<file path="config.mk">
export PLATFORM = asap7
export DESIGN_NAME = instr_fetch_unit
export DESIGN_NICKNAME = d
export VERILOG_FILES = /design/src/rtl/core_pkg.sv /design/src/rtl/fetch_buffer.sv /design/src/rtl/instr_fetch_unit.sv
export SDC_FILE = /design/constraint.sdc
export NUM_CORES = 1
export LEC_CHECK = 0
export BUFFER_PORTS_ARGS = -buffer_cell BUFx2_ASAP7_75t_R
export CORE_MARGIN = 0.75
export CORE_UTILIZATION = 45
export CORNER = BC
export DETAILED_ROUTE_END_ITERATION = 8
export GPL_TIMING_DRIVEN = 0
export PLACE_DENSITY = 0.78
export SLEW_MARGIN = 25
export SYNTH_ARGS = -nofsm -noshare
export SYNTH_HDL_FRONTEND = slang
export SYNTH_SLANG_ARGS = --single-unit
export TNS_END_PERCENT = 20
</file>
<file path="constraint.sdc">
# times in ps, capacitances in fF
create_clock -name clock_50 -period 165 [get_ports clock_50]
set_input_delay 33 -clock clock_50 [delete_from_list [all_inputs] [get_ports clock_50]]
set_output_delay 33 -clock clock_50 [all_outputs]
set_load 0.5 [all_outputs]
</file>
<file path="src/rtl/core_pkg.sv">
// core_pkg: widths, idle instruction word and fetch FSM states shared by the fetch unit
package core_pkg;
  localparam int ADDR_W = 16;
  localparam int IR_W = 16;
  localparam logic [IR_W-1:0] NOP_IR = 16'h0000;
  typedef enum logic [1:0] {S_BOOT, S_RUN, S_HALT} fetch_state_e;
endpackage

</file>
<file path="src/rtl/fetch_buffer.sv">
// fetch_buffer: DEPTH-entry synchronous FIFO of {ir, pc}; flush wins over push
module fetch_buffer #(
  parameter int W = 32,
  parameter int DEPTH = 2,
  localparam int AW = $clog2(DEPTH)
) (
  input  logic          clock_50,
  input  logic          rst_n,
  input  logic          push,
  input  logic          pop,
  input  logic          flush,
  input  logic [W-1:0]  din,
  output logic [AW:0]   count,
  output logic [W-1:0]  head
);
  logic [W-1:0] mem_q [DEPTH];
  logic [W-1:0] mem_d [DEPTH];
  logic [AW-1:0] wr_q, wr_d, rd_q, rd_d;
  logic [AW:0] count_q, count_d;
  always_comb begin
    mem_d = mem_q;
    if (push) mem_d[wr_q] = din;
    wr_d = flush ? '0 : wr_q + AW'(push);
    rd_d = flush ? '0 : rd_q + AW'(pop);
    count_d = flush ? '0 : count_q + (AW+1)'(push) - (AW+1)'(pop);
  end
  always_ff @(posedge clock_50) begin
    mem_q <= mem_d;
    if (!rst_n) begin
      wr_q <= '0;
      rd_q <= '0;
      count_q <= '0;
    end else begin
      wr_q <= wr_d;
      rd_q <= rd_d;
      count_q <= count_d;
    end
  end
  assign count = count_q;
  assign head = mem_q[rd_q];
endmodule

</file>
<file path="src/rtl/instr_fetch_unit.sv">
// instr_fetch_unit: PC, synchronous imem reads and a credit-limited fetch buffer feeding the core's IR
module instr_fetch_unit #(
  parameter int ADDR_W = core_pkg::ADDR_W,
  parameter int IR_W = core_pkg::IR_W,
  parameter int DEPTH = 2,
  parameter logic [ADDR_W-1:0] RESET_PC = '0,
  parameter logic [IR_W-1:0] NOP_IR = core_pkg::NOP_IR
) (
  input  logic              clock_50,
  input  logic              rst_n,
  output logic              imem_rd,
  output logic [ADDR_W-1:0] imem_addr,
  input  logic [IR_W-1:0]   imem_data,
  output logic [IR_W-1:0]   ir,
  output logic [ADDR_W-1:0] ir_pc,
  output logic              ir_valid,
  input  logic              ir_ready,
  input  logic              redirect,
  input  logic [ADDR_W-1:0] redirect_pc,
  input  logic              halt
);
  import core_pkg::*;
  localparam int CW = $clog2(DEPTH) + 1;
  fetch_state_e state_q, state_d;
  logic [ADDR_W-1:0] pc_q, pc_d, rd_pc_q, rd_pc_d;
  logic inflight_q, inflight_d, pop, issue;
  logic [CW-1:0] count;
  logic [IR_W+ADDR_W-1:0] head;
  fetch_buffer #(.W(IR_W+ADDR_W), .DEPTH(DEPTH)) u_buf (
    .clock_50(clock_50),
    .rst_n(rst_n),
    .push(inflight_q),
    .pop(pop),
    .flush(redirect),
    .din({imem_data, rd_pc_q}),
    .count(count),
    .head(head)
  );
  assign ir_valid = count != '0;
  assign ir = ir_valid ? head[IR_W+ADDR_W-1 -: IR_W] : NOP_IR;
  assign ir_pc = ir_valid ? head[ADDR_W-1:0] : '0;
  assign pop = ir_valid && ir_ready;
  assign imem_rd = issue;
  assign imem_addr = pc_q;
  // a read in flight already owns a buffer slot, so the buffer can never overflow
  always_comb begin
    issue = state_q == S_RUN && !redirect && (int'(count) + int'(inflight_q) - int'(pop)) < DEPTH;
    state_d = halt ? S_HALT : S_RUN;
    pc_d = redirect ? redirect_pc : pc_q + ADDR_W'(issue);
    inflight_d = issue;
    rd_pc_d = pc_q;
  end
  always_ff @(posedge clock_50) begin
    if (!rst_n) begin
      state_q <= S_BOOT;
      pc_q <= RESET_PC;
      inflight_q <= 1'b0;
      rd_pc_q <= '0;
    end else begin
      state_q <= state_d;
      pc_q <= pc_d;
      inflight_q <= inflight_d;
      rd_pc_q <= rd_pc_d;
    end
  end
endmodule

</file>
# --- Yosys cells after proc, flatten, opt, wreduce, memory -nomap -nowiden ---
# Cells that the tools add are included.
totals:
  regBits: 103
  wordCells: 41
  out_inout_bits: 50
  input_bits: 37
op_classes:
  n_reduce_logical: 7
  n_mux: 10
  n_addsub: 7
  n_lt_le_gt_ge: 4
  n_bitwise: 3
  n_eq_ne: 1
ops:
  columns: ["cell", "n"]
  rows:
  - ["$mux W32", 4]
  - ["$bwmux W64", 1]
  - ["$mux W16", 3]
  - ["$demux W32 S1", 1]
  - ["$add A16 B1 Y16", 1]
  - ["$ge A2 B2 Y1 const B", 2]
  - ["$logic_and A1 B1 Y1", 4]
  - ["$lt A4 B3 Y1 const B", 1]
  - ["$not A1 Y2", 2]
  - ["$sub A3 B1 Y4", 1]
  - ["$add A2 B1 Y3", 1]
  - ["$add A1 B1 Y1", 2]
  - ["$add A2 B1 Y2", 1]
  - ["$eq A2 B1 Y1 const B", 1]
  - ["$lt A2 B1 Y1 const B", 1]
  - ["$mux W2", 1]
  - ["$reduce_bool A2 Y1", 1]
  - ["$reduce_or A2 Y1", 1]
  - ["$sub A2 B1 Y2", 1]
  - ["$logic_not A1 Y1", 1]
  - ["$not A1 Y1", 1]

# --- Longest topological paths before layout ---
# Gate-level depths: netlist of the first run.
depth:
  depth_word: 7
  ltp_mapped: 7
  ltp_nobuf: 4

# --- Hierarchy ---
# A second synthesis of the first run with hierarchy kept.
hier_totals:
  cells_unflattened: 572
  area_unflattened_um2: 70.509
by_module_without_submodules:
  columns: ["module", "seq_area_each_um2", "area_each_um2", "cells_per_inst", "instances"]
  rows:
  - ["fetch_buffer", 19.829, 43.128, 333, 1]
  - ["instr_fetch_unit", 10.206, 27.381, 239, 1]

# --- Worst setup path after synthesis of the first run ---
# No wires, ideal clock.
synth_timing:
  path_type: "register to register"
  startpoint: "register u_buf.count_q[0], in the netlist u_buf.count[0]"
  endpoint: "register pc_q[11], in the netlist imem_addr[11]"
  required_time_ps: 149.9
  arrival_ps: 154.1
  path_buffers: 2
  period_less_slack_ps: 169.2
  setup_slack_ps: -4.2
  stages_incl_launch_ff: 7
  setup_time_ps: 15.1
  cell_sequence: "DFFHQNx1 -> OA21x2 -> AO21x1 -> BUFx6f -> BUFx12f -> AND4x1 -> AO211x2"
synth_between:
  elab_chain_len: 7
  elab_cells_between_ends: 8
  classes_between: "add/sub (3); order compare (1); mux (1); reduce/logical (3)"
synth_rtl:
  columns: ["element", "line", "source"]
  rows:
  - ["start, declared", "fetch_buffer.sv:19", "logic [AW:0] count_q, count_d;"]
  - ["start signal, assigned", "fetch_buffer.sv:36", "count_q <= count_d;"]
  - ["branches (longest 2 deep; another with $add A2 B1 Y3)", null, null]
  - ["$sub A3 B1 Y4 (*)", "instr_fetch_unit.sv:47", "issue = state_q == S_RUN && !redirect && (int'(count) + int'(inflight_q) - int'(pop)) < DEPTH;"]
  - ["$lt A4 B3 Y1 (*)", "instr_fetch_unit.sv:47", null]
  - ["$logic_and A1 B1 Y1 (*)", "instr_fetch_unit.sv:47", null]
  - ["$add A16 B1 Y16 (*)", "instr_fetch_unit.sv:49", "pc_d = redirect ? redirect_pc : pc_q + ADDR_W'(issue);"]
  - ["$mux W16 (*)", "instr_fetch_unit.sv:49", null]
  - ["end signal, assigned", "instr_fetch_unit.sv:61", "pc_q <= pc_d;"]
  - ["end, declared", "instr_fetch_unit.sv:25", "logic [ADDR_W-1:0] pc_q, pc_d, rd_pc_q, rd_pc_d;"]
# Mark *: on every way between the ends.
# A chain may end at the register's enable or synchronous reset.

# --- Final worst setup path of the first run ---
layout_timing:
  startpoint: "register u_buf.count_q[0], in the netlist u_buf.count[0]"
  endpoint: "output imem_rd"
layout_between:
  elab_chain_len: 5
  elab_cells_between_ends: 6
  classes_between: "add/sub (2); order compare (1); reduce/logical (3)"
layout_rtl:
  columns: ["element", "line", "source"]
  rows:
  - ["branches (longest 2 deep; another with $add A2 B1 Y3)", null, null]
  - ["$sub A3 B1 Y4 (*)", "instr_fetch_unit.sv:47", null]
  - ["$lt A4 B3 Y1 (*)", "instr_fetch_unit.sv:47", null]
  - ["$logic_and A1 B1 Y1 (*)", "instr_fetch_unit.sv:47", null]
  - ["end, declared", "instr_fetch_unit.sv:11", "output logic imem_rd,"]
# Marks and branches as above.

==> flow_metrics.tcl, run 1 <==
set metrics [dict create \
    placed_cells 685 \
    ctsLongestPathBuffers 2 \
    cts_htree_levels 3 \
    diode_insertion_count_for_antenna_repair 0 \
    number_of_cell_instances_on_the_worst_register_to_register_path 6 \
    syn-mean-instance-area_sq_um 0.132 \
    drv_cap 0 \
    mappedNetlistArea_sq_um 67.5 \
    cp_slowest_stage_delay_ps 53 \
    ys_types 26 \
    synth.ff_latch_count 103 \
    final_hold_vios 0 \
    routed-wl-m3_microns 755 \
    m4_wirelength_microns 180 \
    violations "setup timing" \
    grt_max_degree 18 \
    crit_required_ps 132 \
    routabilityCongestion 0.570 \
    top_level_ports 87 \
    setup_violations 52 \
    numCtsBuffers 9 \
    cp_cell_sequence "OA21x2, AO21x2, BUFx12f, AND2x4, BUFx3" \
    ys_warn_count 1 \
    length_of_routed_wiring_on_m2_microns 507 \
    clkTransAtPathRegs_ps 23 \
    vdd.ir_drop.worst_v 0.00804 \
    final_period_minus_worst_setup_slack_ps 219 \
    number_of_global_route_vias_before_repair 5129 \
    timing.clock.skew_ps 3.20 \
    wire_per_inst_microns 1.98 \
    syn_inst 510 \
    initial_core_util_pct 45.5 \
    std_cell_core_area_sq_um 148 \
    critical_path.max_fanout 4 \
    overall_routing_resource_usage_pct 9.70 \
    r2r-end "imem_addr[9]" \
    cpMaxStageDelayCell "DFFHQNx2_ASAP7_75t_R" \
    startpoint_of_the_lowest_slack_register_to_register_path "u_buf.count[0]" \
    min_delay_path_depth 3 \
    worstPathArrival_ps 186 \
    tightest_slew_ps 56.5 \
    layout.cells.non_filler 744 \
    number_of_antenna_violating_nets_in_the_routed_design 0 \
    vias 5268 \
    setup_ws_ps -53.7 \
    static-leakage-power_nw 60.6 \
    global_route_wire_length_before_repair_mm 2.39 \
    hp-start "ir_ready" \
    gr-total-overflow 0 \
    dieArea_sq_um 189 \
    critical_setup_path_class "reg2out" \
    areaGrowthSynthToFinish_pct 25.4 \
    tritoncts "built" \
    horizontal_extent_of_the_die_microns 13.7 \
    class_of_the_worst_hold_path "in2reg" \
    post-route-period-util_pct 133 \
    timing.final.max_slew_violations 0 \
    rows 45 \
    final_core_utilization_pct 57.1 \
    critical-path-top-delay-family "flip-flops" \
    timing.hold.worst_endpoint "u_buf.rd_q" \
    run_status "finished with violations" \
    detail_route.first_pass.iterations 4 \
    finalNetCount 686 \
    timing.reg2reg.setup_slack_ps -27 \
    powerDensity_nw_per_um2 26900 \
    critPathLaunchType "register" \
    port_buffers 85 \
    clkLatencyLatePin_ps 50 \
    cts.sinks 103 \
    fp.dieH_microns 13.7 \
    dr.first_iter.drc_count 149 \
    ctsRootBufferMaster "BUFx4_ASAP7_75t_R" \
    critPathCaptureType "output pin" \
    post-dp-hpwl_mm 1.04 \
    synthesis.nets 547 \
    postRouteWirelength_mm 1.47 \
    cp.buffers_inverters 2 \
    drc 0 \
    post_route_cells_drive_above_1_share_pct 47.4 \
    max_slew_margin_pct 82.4 \
    avgViaCountPerCell 7.08 \
    synth.yosys.seq_area_share_pct 44.5 \
    max_clock_freq_mhz 4570 \
    rsz_0062_raised_after_global_routing "yes" \
]
-- cell families after synthesis --
group | synth area share (%)
AOI/OAI and AO/OA | 21.8
and+or+nand+nor | 25.9
buffers and inverters | 7.80
DFF | 44.5
-- worst max-delay path by stage --
stage	slack [ps]	startpoint	cells after the start	endpoint
finish	-54	u_buf.count[0]	5	imem_rd
global route	-60	u_buf.count[0]	5	imem_rd
CTS	-62	u_buf.count[0]	6	imem_rd
detailed placement	-22	u_buf.rd_q	5	ir[15]
global placement	-22	u_buf.rd_q	5	ir_pc[9]
floorplan	-0.9	u_buf.count[0]	6	imem_addr[11]
-- where the power goes --
group | switching [mW] | leakage [nW] | internal (mW) | total (mW)
registers | 0.0863 | 16.9 | 1.08 | 1.17
logic | 0.116 | 40.8 | 0.155 | 0.271
clock network | 0.334 | 2.87 | 0.501 | 0.836
-- cells in the final DEF (no fill, tap or decap), types with 4 or more instances in the layout --
cell type,count
BUFx2_ASAP7_75t_R,97
DFFHQNx1_ASAP7_75t_R,93
BUFx3_ASAP7_75t_R,52
NAND2x1_ASAP7_75t_R,51
AND2x2_ASAP7_75t_R,38
AND3x1_ASAP7_75t_R,38
INVx1_ASAP7_75t_R,37
AO21x1_ASAP7_75t_R,35
OA211x2_ASAP7_75t_R,32
NOR2x1_ASAP7_75t_R,25
OA21x2_ASAP7_75t_R,21
AOI21x1_ASAP7_75t_R,18
INVx2_ASAP7_75t_R,15
BUFx6f_ASAP7_75t_R,11
DFFHQNx2_ASAP7_75t_R,10
AND5x1_ASAP7_75t_R,9
BUFx4_ASAP7_75t_R,9
AO32x1_ASAP7_75t_R,8
AND4x1_ASAP7_75t_R,7
AO221x1_ASAP7_75t_R,7
OR3x1_ASAP7_75t_R,5
OR4x1_ASAP7_75t_R,5
BUFx24_ASAP7_75t_R,4
-- Yosys cell counts (all sizes together) --
| cell type | number | area share [%] |
|---|---|---|
| AND4 | 7 | 1.1 |
| DFFHQN | 103 | 45 |
| OR4 | 6 | 0.91 |
| OR2 | 1 | 0.13 |
| AO32 | 8 | 1.4 |
| AND3 | 38 | 4.9 |
| NAND2 | 52 | 6.7 |
| OR5 | 4 | 0.69 |
| NOR3 | 3 | 0.71 |
| OR3 | 6 | 0.78 |
| AND5 | 9 | 1.6 |
| OA21 | 21 | 3.2 |
| AOI21 | 18 | 3.1 |
| NOR2 | 26 | 3.4 |
| AO21 | 36 | 4.7 |
| AND2 | 39 | 5.1 |
| BUF | 35 | 4.4 |
| AO211 | 3 | 1.0 |
| AO31 | 3 | 1.0 |
| INV | 52 | 3.4 |
| OA31 | 1 | 0.32 |
| AO221 | 7 | 1.5 |
| OA211 | 32 | 5.5 |
-- through the flow --
stage	setup TNS, ps	power, mW	setup slack, ps	hold slack [ps]	instance area (sq um)
after global routing	-2182	2.32	-59.8	1.36	84.7
after CTS	-1995	2.27	-61.5	2.43	84.0
after detailed placement	-657	1.45	-22.4	36.6	76.3
final	-1882	2.28	-53.7	3.26	84.7
after global placement	-583	1.44	-22.0	36.2	76.3
after floorplan	-0.936	1.39	-0.936	35.2	67.5
-- area by class of cell --
type / count / area, sq um
plain buffers: 34 / 3.50
clock buffers: 14 / 2.90
clock inverters: 2 / 0.175
fillers: 740 / 63.6
inverters: 52 / 2.49
multi-input cells: 320 / 32.4
flip-flops and latches: 103 / 30.2
well taps: 90 / 2.62
repair buffers: 129 / 10.4
-- metal layers --
metal / GRT usage [%] / part of all wire, % / vias to the layer above
M7: 0 / 0 / -
M6: 0 / 0 / 0
M5: 2.30 / 1.8 / 0
M4: 3.07 / 12 / 40
M3: 20.7 / 51 / 418
M2: 20.8 / 34 / 2776
M1: - / - / 2034
-- flip-flops by register name, indices dropped and copies added, names as in the netlist --
signal,cells
u_buf.wr_q,1
u_buf.count,2
imem_addr,16
state_q,2
inflight_q,1
u_buf.rd_q,1
rd_pc_q,16
u_buf.mem_q,64
-- timing repair --
item	in CTS	in global routing
pin swaps	5	10
setup buffers	11	2
cloned	2	0
gates resized for setup	65	33
hold endpoints to repair	30	0
endpoints found under the setup margin	70	72
hold buffers	29	0
-- worst register-to-register path, stage by stage, from the launching register on --
cell                  delay (ps)
DFFHQNx2_ASAP7_75t_R          52
AO21x1_ASAP7_75t_R            20
BUFx3_ASAP7_75t_R             14
BUFx3_ASAP7_75t_R             12
AOI21x1_ASAP7_75t_R           19
OR5x2_ASAP7_75t_R             51
AO32x1_ASAP7_75t_R            26
Power figures use the tool's default switching activity.
==> run 2: changes to the inputs <==
--- a/config.mk
+++ b/config.mk
@@ -5,6 +5,7 @@
 export SDC_FILE = /design/constraint.sdc
 export NUM_CORES = 1
 export LEC_CHECK = 0
+export ABC_AREA = 1
 export BUFFER_PORTS_ARGS = -buffer_cell BUFx2_ASAP7_75t_R
 export CORE_MARGIN = 0.75
 export CORE_UTILIZATION = 45
==> run 2 against run 1 <==
The flow still finishes with violations (setup timing). Cell count fell by 5.1%. Sequential cell count did not move. Worst hold slack got worse by 0.12 ps. Final area fell by 5.5%. Core utilization fell by 0.64 points.
==> flow_metrics.tcl, run 2 <==
set metrics [dict create \
    layout_common_cells "103 x BUFx2_ASAP7_75t_R, 98 x DFFHQNx1_ASAP7_75t_R, 65 x AO21x1_ASAP7_75t_R" \
    static-leakage-power_nw 51.2 \
    synthesis.nets 513 \
    postRouteWirelength_mm 1.22 \
    critPathCaptureType "output pin" \
    routabilityCongestion 0.542 \
    netlist.area_leader.share_pct 46.4 \
    timing.final.max_slew_violations 0 \
    grt_max_degree 17 \
    post-dp-hpwl_microns 901 \
    hp-start "redirect" \
    number_of_global_route_vias_before_repair 4458 \
    final_hold_vios 0 \
    cts_htree_levels 3 \
    syn-mean-instance-area_sq_um 0.136 \
    tritoncts "built" \
    design_area_sq_um 80.0 \
    critPathLaunchType "register" \
    final_core_utilization_pct 56.5 \
    critical_setup_path_class "reg2out" \
    netlist_top_cells_area "DFFHQNx1_ASAP7_75t_R 46%, AOI21x1_ASAP7_75t_R 8.8%, AO21x1_ASAP7_75t_R 8.8%" \
    overall_routing_resource_usage_pct 8.62 \
    m4_wirelength_microns 134 \
    avgViaCountPerCell 6.33 \
    dr.first_iter.drc_count 50 \
    global_route_wire_length_before_repair_mm 2.01 \
    port_buffers 85 \
    mappedNetlistArea_sq_um 64.7 \
    rsz_0062_raised_after_global_routing "yes" \
    synth_commonest_cells "103 x DFFHQNx1_ASAP7_75t_R, 65 x AO21x1_ASAP7_75t_R, 49 x AOI21x1_ASAP7_75t_R" \
    whs_ps 3.14 \
    crit_required_ps 132 \
    setup_total_negative_slack_ps -2289 \
    diode_insertion_count_for_antenna_repair 0 \
    numCtsBuffers 9 \
    detail_route.first_pass.iterations 3 \
    rows 44 \
    synth.yosys.seq_area_share_pct 46.4 \
    ys_types 24 \
    final_period_minus_worst_setup_slack_ps 218 \
    ctsLongestPathBuffers 2 \
    synth_top_cell_by_area "DFFHQNx1_ASAP7_75t_R" \
    synth.most_common_cell "DFFHQNx1_ASAP7_75t_R" \
    std_cell_core_area_sq_um 142 \
    dieArea_sq_um 182 \
    finalNetCount 650 \
    setup_violations 50 \
    synth.ff_latch_count 103 \
    layout.cells.non_filler 706 \
    detailed_place.area_sq_um 73.4 \
    routed-wl-m3_microns 585 \
    placed_cells 649 \
    run_status "finished with violations" \
    violations "setup timing" \
    asyncSetResetFlopFracSynth_pct 0 \
    worstPathArrival_ps 185 \
    setup_ws_ps -52.7 \
    areaGrowthSynthToFinish_pct 23.8 \
    wire_per_inst_microns 1.73 \
    synth_ff_type "DFFHQNx1_ASAP7_75t_R" \
    syn_inst 476 \
    gr-total-overflow 0 \
    number_of_antenna_violating_nets_in_the_routed_design 0 \
    critical_path.max_fanout 4 \
    ctsRootBufferMaster "BUFx4_ASAP7_75t_R" \
    powerDensity_nw_per_um2 25400 \
    timing.clock.skew_ps 3.12 \
    top_level_ports 87 \
    fp.dieH_microns 13.5 \
    dp_worst_setup_slack_ps -54.6 \
    clkTransAtPathRegs_ps 21 \
    vdd.ir_drop.worst_v 0.00806 \
    class_of_the_worst_hold_path "in2reg" \
    design_power_total_mw 2.04 \
    critical_path.startpoint "u_buf.count[0]" \
    clkLatencyLatePin_ps 49 \
    startpoint_of_the_lowest_slack_register_to_register_path "u_buf.count[0]" \
    tightest_slew_ps 57.6 \
    final_common_cell "BUFx2_ASAP7_75t_R" \
    cts.sinks 103 \
    initial_core_util_pct 45.6 \
    largest_register_ff_count 64 \
    max_slew_margin_pct 82.0 \
    horizontal_extent_of_the_die_microns 13.5 \
    post_route_cells_drive_above_1_share_pct 40.5 \
    largest_register_by_flop_count "u_buf.mem_q" \
    length_of_routed_wiring_on_m2_microns 476 \
    drc 0 \
    vias 4467 \
    ys_warn_count 1 \
    post-route-period-util_pct 132 \
    max_clock_freq_mhz 4590 \
    drv_cap 0 \
]
run 2: critical path, cell delays in order (launching register included):
cell and delay (ps):
DFFHQNx1_ASAP7_75t_R 49, INVx2_ASAP7_75t_R 14, NAND2x2_ASAP7_75t_R 9, NAND2x2_ASAP7_75t_R 12, AOI21x1_ASAP7_75t_R 15, NAND2x1_ASAP7_75t_R 15, INVx1_ASAP7_75t_R 7, BUFx3_ASAP7_75t_R 13
run 2: worst paths after layout:
check,end,slack [ps],cells after the start
min reg2reg,u_buf.mem_q[40],34,1
min,imem_addr[3],3,2
max reg2reg,imem_addr[8],-52,10
max,imem_rd,-53,7
run 2: cell type report:
type	instances	area [sq um]
flip-flops and latches	103	30.1
clock buffers	13	1.78
inverters	39	1.92
multi-input cells	307	31.0
repair buffers	126	9.94
well taps	88	2.57
clock inverters	3	0.248
fillers	699	61.7
plain buffers	27	2.51
run 2: cell families after synthesis:
logic type                share of synthesized area [%]
AOI/OAI and AO/OA                                  28.4
xor gates and xnor gates                           1.51
buffers and inverters                              5.79
DFF                                                46.4
and+or+nand+nor                                    17.8
run 2: routing by layer:
layer	up-vias	track usage [%]	share of wire, %
M7	-	0	0
M5	0	1.97	2.0
M4	29	3.50	11
M3	256	17.4	48
M1	1839	-	-
M2	2343	19.1	39
M6	0	0	0
run 2: report_power, final:
group          leakage (nW)  internal, mW  switching, mW
clock network          1.68         0.286          0.315
logic                  33.5         0.163          0.113
registers              16.0          1.08         0.0808
run 2: timing repair:
| action | CTS | global route |
|---|---|---|
| gates cloned | 1 | 0 |
| setup endpoints to repair | 76 | 83 |
| hold buffers | 31 | 0 |
| gates resized for setup | 63 | 11 |
| pin swaps | 8 | 8 |
| setup buffers | 4 | 5 |
| hold endpoints to repair | 47 | 0 |
==> run 3: changes to the inputs <==
--- a/config.mk
+++ b/config.mk
@@ -8,11 +8,12 @@
 export ABC_AREA = 1
 export BUFFER_PORTS_ARGS = -buffer_cell BUFx2_ASAP7_75t_R
 export CORE_MARGIN = 0.75
-export CORE_UTILIZATION = 45
+export CORE_UTILIZATION = 51
 export CORNER = BC
 export DETAILED_ROUTE_END_ITERATION = 8
 export GPL_TIMING_DRIVEN = 0
-export PLACE_DENSITY = 0.78
+export PLACE_DENSITY = 0.86
+export REMOVE_ABC_BUFFERS = 1
 export SLEW_MARGIN = 25
 export SYNTH_ARGS = -nofsm -noshare
 export SYNTH_HDL_FRONTEND = slang
==> run 3 against run 2 <==
The run still ends with setup timing unresolved. Count of clock-buffer cells in the layout unchanged. Final area decreased by 0.89%. Register-to-register slack about the same. Cell count decreased by 3.5%. Die area decreased by 10%. Critical path depth decreased by 1. Clock skew increased by 1.4 ps. Total power increased by 3.0%. Via count increased by 0.27%. Wire length increased by 3.5%. Combinational power about the same. First-iteration DRC count increased by 56%. Highest routed layer unchanged.
==> flow_metrics.tcl, run 3 (synthesis gave the netlist of run 2 again) <==
set metrics [dict create \
    timing.reg2reg.setup_slack_ps -51 \
    path_depth 6 \
    finalNetCount 631 \
    dp_worst_setup_slack_ps -166 \
    max_clock_freq_mhz 4560 \
    final_core_utilization_pct 63.8 \
    critical_setup_path_class "reg2out" \
    cts_htree_levels 3 \
    dr.first_iter.drc_count 78 \
    wire_per_inst_microns 1.85 \
    post_route_cells_drive_above_1_share_pct 40.1 \
    worstPathArrival_ps 186 \
    post-route-period-util_pct 133 \
    initial_core_util_pct 52.0 \
    timing.final.max_slew_violations 0 \
    avgViaCountPerCell 6.58 \
    ctsRootBufferMaster "BUFx4_ASAP7_75t_R" \
    rows 41 \
    design_power_total_mw 2.10 \
    top_level_ports 87 \
    fp.dieH_microns 12.8 \
    final_period_minus_worst_setup_slack_ps 219 \
    areaGrowthSynthToFinish_pct 22.7 \
    overall_routing_resource_usage_pct 9.55 \
    clkLatencyLatePin_ps 51 \
    grt_max_degree 34 \
    static-leakage-power_nw 50.7 \
    class_of_the_worst_hold_path "in2reg" \
    critical_path.startpoint "u_buf.count[0]" \
    critPathLaunchType "register" \
    critical_path.max_fanout 4 \
    final_common_cell "DFFHQNx1_ASAP7_75t_R" \
    startpoint_of_the_lowest_slack_register_to_register_path "u_buf.count[0]" \
    global_route_wire_length_before_repair_mm 2.03 \
    cp_slowest_stage_delay_ps 56 \
    tightest_slew_ps 107 \
    regArea_sq_um 30.2 \
    setup_violations 74 \
    vdd.ir_drop.worst_v 0.0159 \
    largest_register_ff_count 64 \
    largest_register_by_flop_count "u_buf.mem_q" \
    cp.buffers_inverters 3 \
    cpMaxStageDelayCell "DFFHQNx2_ASAP7_75t_R" \
    horizontal_extent_of_the_die_microns 12.8 \
    post-dp-hpwl_microns 774 \
    r2r-end "imem_addr[13]" \
    cts.sinks 103 \
    numCtsBuffers 9 \
    dieArea_sq_um 163 \
    multi_input_comb_area_sq_um 31.7 \
    final_hold_vios 0 \
    number_of_antenna_violating_nets_in_the_routed_design 0 \
    routabilityCongestion 0.527 \
    std_cell_core_area_sq_um 124 \
    critPathCaptureType "output pin" \
    vias 4479 \
    port_buffers 86 \
    critical-path-top-delay-family "flip-flops" \
    layout_common_cells "92 x DFFHQNx1_ASAP7_75t_R, 76 x BUFx2_ASAP7_75t_R, 65 x AO21x1_ASAP7_75t_R" \
    violations "setup timing" \
    capture_point_of_the_critical_path "imem_rd" \
    clkTransAtPathRegs_ps 23 \
    cp_cell_sequence "INVx2, OA21x2, AOI21x1, NAND2x1, INVx1, BUFx3" \
    timing.clock.skew_ps 4.47 \
    drc 0 \
    detail_route.first_pass.iterations 3 \
    number_of_cell_instances_on_the_worst_register_to_register_path 10 \
    setup_ws_ps -54.1 \
    postRouteWirelength_mm 1.26 \
    run_status "finished with violations" \
    crit_required_ps 132 \
    powerDensity_nw_per_um2 26400 \
    ctsLongestPathBuffers 2 \
    fillerInstances 583 \
    whs_ps 3.35 \
    rsz_0062_raised_after_global_routing "yes" \
    drv_cap 0 \
    max_slew_margin_pct 66.6 \
    diode_insertion_count_for_antenna_repair 0 \
    gr-total-overflow 0 \
    tritoncts "built" \
    number_of_global_route_vias_before_repair 4448 \
]
run 3: cell types whose count changed in the layout (fill, tap and decap cells not counted), sizes merged:
cell | before | now
AND2 | 16 | 17
BUF | 166 | 143
NAND2 | 44 | 45
NOR2 | 49 | 51
run 3: repair_timing:
| action | in CTS | in global routing |
|---|---|---|
| endpoints found under the setup margin | 124 | 96 |
| hold buffers | 31 | 2 |
| setup buffers | 9 | 1 |
| endpoints found under the hold margin | 47 | 1 |
| gates cloned | 4 | 0 |
| pin swaps | 18 | 16 |
| resized for setup | 68 | 15 |
run 3: power by group:
part	total, mW	switching, mW	internal [mW]
Clock	0.658	0.334	0.324
Combinational	0.277	0.113	0.163
Sequential	1.16	0.0823	1.08
Total	2.10	0.530	1.57
run 3: how the worst min path moves through the flow:
stage,depth (start not counted),startpoint,to
after CTS,2,redirect,imem_addr[3]
after detailed placement,1,rd_pc_q[8],u_buf.mem_q[40]
final,3,rst_n,imem_addr[13]
after global routing,3,rst_n,imem_addr[13]
after floorplan,1,halt,state_q[0]
after global placement,1,rd_pc_q[9],u_buf.mem_q[41]
run 3: cell type report:
type / count / area share, %
flip-flops and latches: 103 / 38.1
well taps: 82 / 3.01
clock buffers: 13 / 2.44
clock inverters: 3 / 0.423
inverters: 39 / 2.61
multi-input cells: 311 / 39.9
repair buffers: 130 / 13.5
run 3: per-stage QoR:
step           setup TNS, ps  cell area [sq um]  cells
2_1_floorplan         -12184               62.7    449
3_3_place_gp          -18123               71.4    617
3_5_place_dp          -10112               71.8    618
4_1_cts                -2494               78.9    678
5_1_grt                -2990               79.3    681
6_report               -2634               79.3    681
run 3: tightest hold or removal path: cells and delay by family:
family | cells | cell delay, ps
buffers and inverters | 1 | 20
AO/OA/AOI/OAI | 2 | 14
run 3: layer usage:
layer,global-route usage [%],vias to the layer above,routed length [microns]
M4,3.44,35,117
M5,2.25,0,26
M6,0,0,0
M7,0,-,0
M3,20.3,239,645
M2,20.6,2399,474
M1,-,1806,-
